==> src/rtl/packet_transfer_mux.sv <==
// packet_transfer_mux: round-robin serializer that streams whole packets from NUM_SRC sources as flits.
// Optional stall timeout with abort and a one-cycle DRAIN state: define PACKET_TRANSFER_MUX_TIMEOUT_EN.

package types;
  localparam int FLIT_W    = 16;
  localparam int MAX_FLITS = 16;
  typedef logic [FLIT_W-1:0] flit_t;
  // tail_index counts flits in the packet; legal values are 0..MAX_FLITS-1.
  typedef logic [$clog2(MAX_FLITS)-1:0] flit_num_t;
endpackage

package packet_types;
  typedef struct packed {
    types::flit_t [types::MAX_FLITS-1:0] buffer;
    types::flit_num_t                    tail_index;
  } packet_element_t;
endpackage

module packet_transfer_mux #(
  parameter int NUM_SRC        = 2,
  parameter int TIMEOUT_CYCLES = 256
) (
  input  logic                           nocclk,
  input  logic                           rst_n,
  input  packet_types::packet_element_t  src_packet [NUM_SRC],
  input  logic [NUM_SRC-1:0]             src_packet_valid,
  output logic [NUM_SRC-1:0]             src_packet_completed,
  output logic [NUM_SRC-1:0]             src_packet_aborted,
  input  logic                           transfered_flit_ready,
  output logic                           transfered_flit_valid,
  output types::flit_t                   transfered_flit,
  output types::flit_t                   transfered_head_flit,
  output logic [$clog2(NUM_SRC)-1:0]     transfered_src_id
);

  localparam int ID_W = $clog2(NUM_SRC);

  if (NUM_SRC < 2 || NUM_SRC > 8 || TIMEOUT_CYCLES < 1 || TIMEOUT_CYCLES > 65535) begin : g_param_check
    $error("packet_transfer_mux: parameter out of range");
  end

`ifdef PACKET_TRANSFER_MUX_TIMEOUT_EN
  typedef enum logic [1:0] {IDLE, SEND, DRAIN} state_t;
  localparam int STALL_W = 16;
  logic [STALL_W-1:0] stall_cnt, stall_nxt;
  logic [NUM_SRC-1:0] abort_vec;
`else
  typedef enum logic [0:0] {IDLE, SEND} state_t;
`endif

  // Exposed FSM state for checkers and debug.
  state_t           state, state_nxt;
  types::flit_num_t cnt, cnt_nxt;
  logic [ID_W-1:0]  rr_ptr, rr_nxt;
  logic [ID_W-1:0]  grant_id, grant_nxt;

  logic             found;
  logic [ID_W-1:0]  pick;
  logic [ID_W-1:0]  cand;
  logic [ID_W-1:0]  next_id;
  logic             cur_valid;
  logic             flit_ok;
  logic             last_flit;
  types::flit_num_t cnt_inc;
  packet_types::packet_element_t cur;

  // Round-robin search starting at rr_ptr, wrapping from NUM_SRC-1 to 0.
  always_comb begin
    found = 1'b0;
    pick  = rr_ptr;
    cand  = rr_ptr;
    for (int i = 0; i < NUM_SRC; i++) begin
      cand = ID_W'((int'(rr_ptr) + i) % NUM_SRC);
      if (!found && src_packet_valid[cand]) begin
        found = 1'b1;
        pick  = cand;
      end
    end
  end

  assign cur       = src_packet[grant_id];
  assign cur_valid = src_packet_valid[grant_id];
  assign cnt_inc   = cnt + 1'b1;
  assign last_flit = (cnt_inc == cur.tail_index);
  assign next_id   = (grant_id == ID_W'(NUM_SRC - 1)) ? '0 : grant_id + 1'b1;

  // Handshake: a flit moves in every cycle where valid and ready are both high;
  // valid is a function of source state and cnt only, never of ready.
  always_comb begin
    state_nxt             = state;
    cnt_nxt               = cnt;
    rr_nxt                = rr_ptr;
    grant_nxt             = grant_id;
    flit_ok               = 1'b0;
    transfered_flit_valid = 1'b0;
    transfered_flit       = '0;
    transfered_head_flit  = '0;
    transfered_src_id     = '0;
    src_packet_completed  = '0;
`ifdef PACKET_TRANSFER_MUX_TIMEOUT_EN
    stall_nxt             = stall_cnt;
    abort_vec             = '0;
`endif
    case (state)
      IDLE: begin
        if (found) begin
          state_nxt = SEND;
          cnt_nxt   = '0;
          grant_nxt = pick;
        end
      end
      SEND: begin
        flit_ok               = cur_valid && (cnt < cur.tail_index);
        transfered_flit_valid = flit_ok;
        transfered_flit       = cur.buffer[cnt];
        transfered_head_flit  = cur.buffer[0];
        transfered_src_id     = grant_id;
        if (cur_valid && (cur.tail_index == '0)) begin
          // Empty packet: retire it without emitting any flit.
          src_packet_completed[grant_id] = 1'b1;
          state_nxt = IDLE;
          cnt_nxt   = '0;
          rr_nxt    = next_id;
`ifdef PACKET_TRANSFER_MUX_TIMEOUT_EN
          stall_nxt = '0;
`endif
        end else if (flit_ok && transfered_flit_ready) begin
`ifdef PACKET_TRANSFER_MUX_TIMEOUT_EN
          stall_nxt = '0;
`endif
          if (last_flit) begin
            src_packet_completed[grant_id] = 1'b1;
            state_nxt = IDLE;
            cnt_nxt   = '0;
            rr_nxt    = next_id;
          end else begin
            cnt_nxt = cnt_inc;
          end
        end
`ifdef PACKET_TRANSFER_MUX_TIMEOUT_EN
        else if (flit_ok) begin
          // This is a stalled cycle; the one that reaches the limit aborts the packet.
          if (stall_cnt == STALL_W'(TIMEOUT_CYCLES - 1)) begin
            abort_vec[grant_id] = 1'b1;
            state_nxt = DRAIN;
            cnt_nxt   = '0;
            rr_nxt    = next_id;
            stall_nxt = '0;
          end else begin
            stall_nxt = stall_cnt + 1'b1;
          end
        end
`endif
      end
`ifdef PACKET_TRANSFER_MUX_TIMEOUT_EN
      DRAIN: begin
        state_nxt = IDLE;
      end
`endif
      default: begin
        state_nxt = IDLE;
      end
    endcase
  end

`ifdef PACKET_TRANSFER_MUX_TIMEOUT_EN
  assign src_packet_aborted = abort_vec;
`else
  assign src_packet_aborted = '0;
`endif

  always_ff @(posedge nocclk or negedge rst_n) begin
    if (!rst_n) begin
      state    <= IDLE;
      cnt      <= '0;
      rr_ptr   <= '0;
      grant_id <= '0;
`ifdef PACKET_TRANSFER_MUX_TIMEOUT_EN
      stall_cnt <= '0;
`endif
    end else begin
      state    <= state_nxt;
      cnt      <= cnt_nxt;
      rr_ptr   <= rr_nxt;
      grant_id <= grant_nxt;
`ifdef PACKET_TRANSFER_MUX_TIMEOUT_EN
      stall_cnt <= stall_nxt;
`endif
    end
  end

endmodule
==> config.mk <==
export PLATFORM = ihp-sg13g2
export DESIGN_NAME = packet_transfer_mux
export DESIGN_NICKNAME = d
export VERILOG_FILES = /design/src/rtl/packet_transfer_mux.sv
export SDC_FILE = /design/constraint.sdc
export NUM_CORES = 1
export LEC_CHECK = 0
export ABC_AREA = 1
export BUFFER_PORTS_ARGS = -buffer_cell sg13g2_buf_4
export CORE_ASPECT_RATIO = 1.2
export CORE_MARGIN = 20
export CORE_UTILIZATION = 45
export CTS_CLUSTER_SIZE = 7
export DETAILED_ROUTE_END_ITERATION = 8
export HOLD_SLACK_MARGIN = 0.05
export PLACE_DENSITY = 0.95
export RECOVER_POWER = 25
export REMOVE_ABC_BUFFERS = 1
export SETUP_SLACK_MARGIN = 0.02
export SLEW_MARGIN = 10
export SYNTH_ARGS = -nofsm -noshare
export SYNTH_HDL_FRONTEND = slang
export SYNTH_SLANG_ARGS = --single-unit
==> constraint.sdc <==
create_clock -name nocclk -period 1.5 [get_ports nocclk]
set_input_delay 0.15 -clock nocclk [delete_from_list [all_inputs] [get_ports nocclk]]
set_output_delay 0.15 -clock nocclk [all_outputs]
set_load 0.01 [all_outputs]
==> results.yml, run 1 <==
floorplan:
  coreArea_sq_um: 24500
  taps: 0
  initial_core_util: 0.459
  num_rows: 45
  io_pins: 563
  die_w_microns: 184
  dieArea_sq_um: 39300
  die_h_microns: 213
sta:
  min_period_ns: 1.63
  finalHoldViolCount: 0
  tns_ns: -1.08
  min_period_over_period: 1.08
  setup_slack_ns: -0.125
  final_max_slew_viol_count: 0
  max_freq_ghz: 0.615
  rsz0062_at_grt: "yes"
  relSlewSlack: 0.890
  drv_fanout: 0
  clock_skew_ns: 0.00349
  hold_ws_ns: 0.287
  setup_violations: 18
  tightest_slew_ns: 0.276
routing:
  final_antenna_net_count: 0
  first_pass_iters: 5
  wl_mm: 69.5
  wire_per_inst_microns: 36.4
  via_per_inst: 6.71
  drtIter0Drc: 1516
  vias: 12800
  drcViolationCount: 0
logic_synthesis:
  synth_flop_cell: "dfrbpq_1"
  syn_area_sq_um: 11200
  synth_top_area_share: 0.157
  ys_types: 31
  yosysWarnings: 1
  ys_seq_area_frac: 0.0305
  syn_avg_cell_area_sq_um: 9.24
  synthTopCellsByArea: "nand2b_1 16%, a21oi_1 14%, o21ai_1 13%"
  synth_top_area_cell: "nand2b_1"
  post-synth-top-count-cell: "nand2b_1"
  ys_seq_elements: 7
  synthCells: 1217
  synthTopCellsByCount: "195 x nand2b_1, 177 x a21oi_1, 166 x o21ai_1"
setup_path:
  crit_fanout: 7
  crit_required_ns: 1.35
  setup.worst_path.end_class: "primary output"
  rr_worst_depth: 14
  critPathArrivalTime_ns: 1.48
  crit_type: "register to primary output"
  crit_path_start_kind: "register"
finish:
  antenna_cells: 0
  nets: 2434
  utilization: 0.879
  layout-drive-gt1-share: 0.421
  area_growth_syn_to_layout_pct: 91.4
placement:
  place_congestion: 0.645
  io_buffers: 560
  place_ws_ns: -0.0452
  dpl.hpwl_mm: 52.7
pwr:
  internal_power_uw: 6480
  p_per_area_nw_per_um2: 616
  power_switching_uw: 6780
  p_seq_frac: 0.035
  power_frac_comb: 0.949
  peakVddDrop_mv: 20.2
  pwr-share-clk: 0.016
  swShare: 0.511
  p_leak_uw: 0.483
outcome:
  status: "complete, but fails checks"
  violations: "setup timing"
clock_tree:
  cts_buffer_depth: 2
  cts_tree: "done"
  cts-hold-fix-buffers: 0
  cts_num_sinks: 7
  clkTransAtPathRegs_ns: 0.03
  clock_latency_ns: 0.13
  root_buffer: "buf_8"
  cts_buffers: 3
  htree_levels: 1
global_routing:
  grt_pass1_vias: 10900
  antenna_found_initial: 0
  grt_pass1_wl_mm: 88.6
  grt_max_degree: 9
  grt_busiest_layer: "Metal2"
  use_metal3: 0.285
  grtUsageTotal: 0.206
  metal4_usage: 0.0442
  grtUsagemetal2: 0.526
  overflow: 0
run:
  drv_cap: 0
hold_path:
  holdPathStages: 3
  hold_path.class: "input pin to register"
[worst paths after layout]
path	slack (ns)	start	to
setup reg to reg	0	grant_id	cnt[2]
hold reg to reg	0.33	rr_ptr	rr_ptr
min in group asynchronous	0.37	rst_n	rr_ptr
max in group asynchronous	1.10	rst_n	cnt[0]
hold / removal	0.29	src_packet_valid[0]	state
setup / recovery	-0.13	cnt[1]	transfered_flit[2]
[power by group through the flow]
stage          Sequential [uW]  Combinational, uW  Clock, uW
6_report                   465              12600        215
3_3_place_gp               443               9530          0
3_5_place_dp               448               9850          0
2_1_floorplan              783               4850          0
4_1_cts                    458              10900        209
5_1_grt                    468              13200        219
[area by class of cell]
type / instances / area (sq um)
Fill cell: 768 / 2970
Multi-Input combinational cell: 971 / 9170
Clock inverter: 1 / 5.44
Clock buffer: 3 / 70.8
Inverter: 128 / 733
Timing Repair Buffer: 796 / 11200
Sequential cell: 7 / 348
Tie cell: 2 / 14.5
[critical path, stage by stage, from the launching register on]
cell and delay [ns]:
dfrbpq_2 0.22, inv_4 0.04, nor2_2 0.12, buf_8 0.15, buf_16 0.09, buf_1 0.09, a22oi_1 0.11, nor2_1 0.11
nor2_1 0.06, nand3_1 0.06, a21oi_2 0.08, nor2_2 0.09, buf_4 0.12
[cells in the final DEF, fill, tap and decap left out, types with 55 or more instances in the layout]
master | Yosys | routed
buf_1 | 29 | 103
nand2_1 | 131 | 104
a21oi_1 | 177 | 151
nand3_1 | 103 | 103
nor2_1 | 69 | 55
nand2b_1 | 195 | 194
o21ai_1 | 166 | 166
inv_1 | 122 | 123
buf_4 | 22 | 584
buf_2 | 44 | 56
[layer usage]
layer / share of wire / routed length (microns)
Metal2: 0.44 / 30700
Metal3: 0.37 / 26100
Metal4: 0.17 / 12000
Metal5: 0.010 / 718
[cells by family (layout without fill, tap and decap cells)]
logic type             Yosys count  in the layout  synth area share
buffers and inverters          238            928             0.185
multiplexers                    20             20            0.0323
AND/OR/NAND/NOR                565            565             0.432
AO/OA/AOI/OAI                  381            381             0.313
XOR/XNOR                         5              5           0.00645
flip-flops                       7              7            0.0305
other                            1              2          0.000645
[sequential cells by signal (all words and copies together) (netlist names)]
signal    cells
state         1
grant_id      1
cnt           4
rr_ptr        1
[what timing repair did]
item / CTS / global route
cloned: 0 / 0
endpoints found under the setup margin: 18 / 22
gates resized for setup: 125 / 110
setup buffers: 16 / 16
pin swaps: 21 / 40
[stage by stage]
step	area (sq um)	power, uW	cells
4_1_cts	20800	11500	1893
6_report	21500	13300	1908
3_5_place_dp	19900	10300	1873
5_1_grt	21500	13900	1908
3_3_place_gp	19900	9970	1873
2_1_floorplan	9900	5630	1108
Note: power is estimated with default switching activity, not from simulation.
==> run 2, diff against run 1 <==
Settings changed: BUFFER_PORTS_ARGS -buffer_cell sg13g2_buf_4 to default, CORE_AREA from default to 20 20 174 177, CORE_ASPECT_RATIO 1.2 to default, CORE_MARGIN 20 to default, CORE_UTILIZATION 45 to default, DIE_AREA from default to 0 0 194 197, DONT_BUFFER_PORTS from default to 1, PLACE_DENSITY 0.95 to 0.72.
==> run 2 against run 1 <==
Against the previous run: the flow now finishes without violations; sequential cell count unchanged; wire length fell by 33%; register-to-register slack better by 0.06 ns; via count is 30% lower; die area decreased by 2.7%; fmax rose by 12%; non-clock buffer count is 571 lower; clock power fell by 4%; largest cell class is now multi-input gates.
==> results.yml, run 2 (same netlist as run 1, synthesis figures left out) <==
outcome:
  status: "complete, no violations"
hold_path:
  hold_path.class: "input pin to async pin"
setup_path:
  worstPathCellList: "buf_8, buf_8, buf_2, buf_1, nand2b_1, nand3_1, o21ai_1, nand2_1, nand3_1, a21oi_1, nor2_2"
  rr_worst_depth: 12
  critPathArrivalTime_ns: 1.31
  timing.rr.end: "rr_ptr"
  cp_slowest_cell: "dfrbpq_2"
  path_buf_inv: 4
  crit_type: "register to primary output"
  crit_required_ns: 1.35
  setup.worst_path.end_class: "primary output"
  path_delay_family: "simple AND/OR/NAND/NOR gates"
  crit_fanout: 8
  ff2ff_setup_slack_ns: 0.06
  critPathMaxStageDelay_ns: 0.21
  timing.rr.start: "grant_id"
  crit_path_start_kind: "register"
routing:
  final_antenna_net_count: 0
  wl_mm: 46.7
  wire_per_inst_microns: 34.9
  vias: 9014
  first_pass_iters: 5
  drtIter0Drc: 690
  drcViolationCount: 0
  via_per_inst: 6.74
finish:
  fillers: 1431
  layout_common_cells: "195 x nand2b_1, 166 x a21oi_1, 166 x o21ai_1, 122 x inv_1, 109 x nand2_1"
  multi_input_comb_area_sq_um: 9080
  area_growth_syn_to_layout_pct: 14.6
  layout_commonest_cell: "nand2b_1"
  fin_area_sq_um: 12900
  layout-drive-gt1-share: 0.158
  utilization: 0.555
  top_register: "cnt"
  antenna_cells: 0
  largest_reg_flops: 4
  register_area_sq_um: 348
  final_cells: 1337
  nets: 1863
pwr:
  p_seq_frac: 0.045
  swShare: 0.541
  power_frac_comb: 0.934
  power_switching_uw: 5430
  p_per_area_nw_per_um2: 779
  p_leak_uw: 0.723
  pwr-share-clk: 0.021
  internal_power_uw: 4610
  peakVddDrop_mv: 12.9
floorplan:
  die_h_microns: 197
  dieArea_sq_um: 38200
  coreArea_sq_um: 23200
  io_pins: 563
  taps: 0
  num_rows: 40
  initial_core_util: 0.484
  die_w_microns: 194
sta:
  max_freq_ghz: 0.687
  min_period_ns: 1.46
  setup_slack_ns: 0.0437
  rsz0062_at_grt: "yes"
  tightest_slew_ns: 0.328
  drv_fanout: 0
  final_max_slew_viol_count: 0
  min_period_over_period: 0.971
  setup_violations: 0
  finalHoldViolCount: 0
  clock_skew_ns: 0.00264
  relSlewSlack: 0.869
clock_tree:
  cts_buffer_depth: 2
  cts_buffers: 3
  clkTransAtPathRegs_ns: 0.02
  clock_latency_ns: 0.12
  cts_tree: "done"
  cts_num_sinks: 7
  root_buffer: "buf_8"
  htree_levels: 1
global_routing:
  grtUsageTotal: 0.147
  grt_pass1_vias: 8236
  grt_max_degree: 9
  antenna_found_initial: 0
  grt_pass1_wl_mm: 62.7
  overflow: 0
placement:
  placed_cells: 1316
  io_buffers: 0
  place_ws_ns: -0.203
  dpl.hpwl_mm: 40.4
  place_congestion: 0.686
  place_area_sq_um: 11900
run:
  drv_cap: 0
run 2: changes by cell type in the layout (fill, tap and decap cells not counted), moves of 4 or more:
cell     change
buf_4      -566
a21oi_1     +15
buf_1        +5
nand2_2      -5
a21oi_2     -15
nand2_1      +5
buf_16       -4
buf_8        -9
run 2: worst register-to-register path, stage delays in order, from the launching register on:
cell	delay (ns)
dfrbpq_2	0.21
buf_8	0.10
buf_8	0.08
nand2_2	0.04
nand2_2	0.07
nor3_2	0.09
nand3_1	0.16
nand2b_2	0.17
nand2_2	0.06
nand3_1	0.12
buf_1	0.10
buf_1	0.07
nand2_1	0.04
run 2: worst max path at each step:
stage / depth (start not counted) / startpoint / end / slack (ns)
after floorplan: 9 / grant_id / src_packet_completed[0] / -2.08
after global placement: 12 / grant_id / cnt[1] / 0.06
after detailed placement: 13 / cnt[0] / transfered_flit[2] / -0.20
after CTS: 12 / cnt[0] / transfered_flit[2] / 0.01
after global routing: 12 / cnt[0] / transfered_flit[10] / -0.03
final: 11 / grant_id / transfered_flit[0] / 0.04
run 2: timing repair:
| item | CTS | global route |
|---|---|---|
| gates resized for setup | 28 | 144 |
| hold buffers | 0 | 0 |
| setup buffers | 4 | 15 |
| pin swaps | 3 | 42 |
| setup endpoints to repair | 22 | 23 |
run 2: routing by layer:
metal / global-route usage / up-vias / wire (microns)
Metal5: 0 / - / 124
Metal4: 0.00724 / 12 / 4360
Metal3: 0.238 / 605 / 21100
Metal2: 0.356 / 4134 / 21100
Metal1: - / 4263 / -
run 2: stage by stage:
stage	TNS (ns)	hold WS [ns]	total power [uW]
floorplan	-74.82	0.247	5630
global placement	0	0.253	8450
detailed placement	-0.678	0.251	8620
CTS	0	0.123	9010
global route	-0.240	0.119	10800
finish	0	0.122	10000
run 2: power by group through the flow:
stage | Sequential, uW | Clock, uW | Combinational, uW
global route | 463 | 221 | 10100
detailed placement | 439 | 0 | 8180
CTS | 445 | 207 | 8360
finish | 455 | 207 | 9380
floorplan | 783 | 0 | 4850
global placement | 433 | 0 | 8020
run 2: layout make-up:
class                      count  area share
timing repair buffer         225       0.204
tie                            2     0.00113
multi-input combinational    971       0.704
clock inverter                 1    0.000422
clock buffer                   3     0.00549
sequential                     7      0.0270
inverter                     128      0.0573
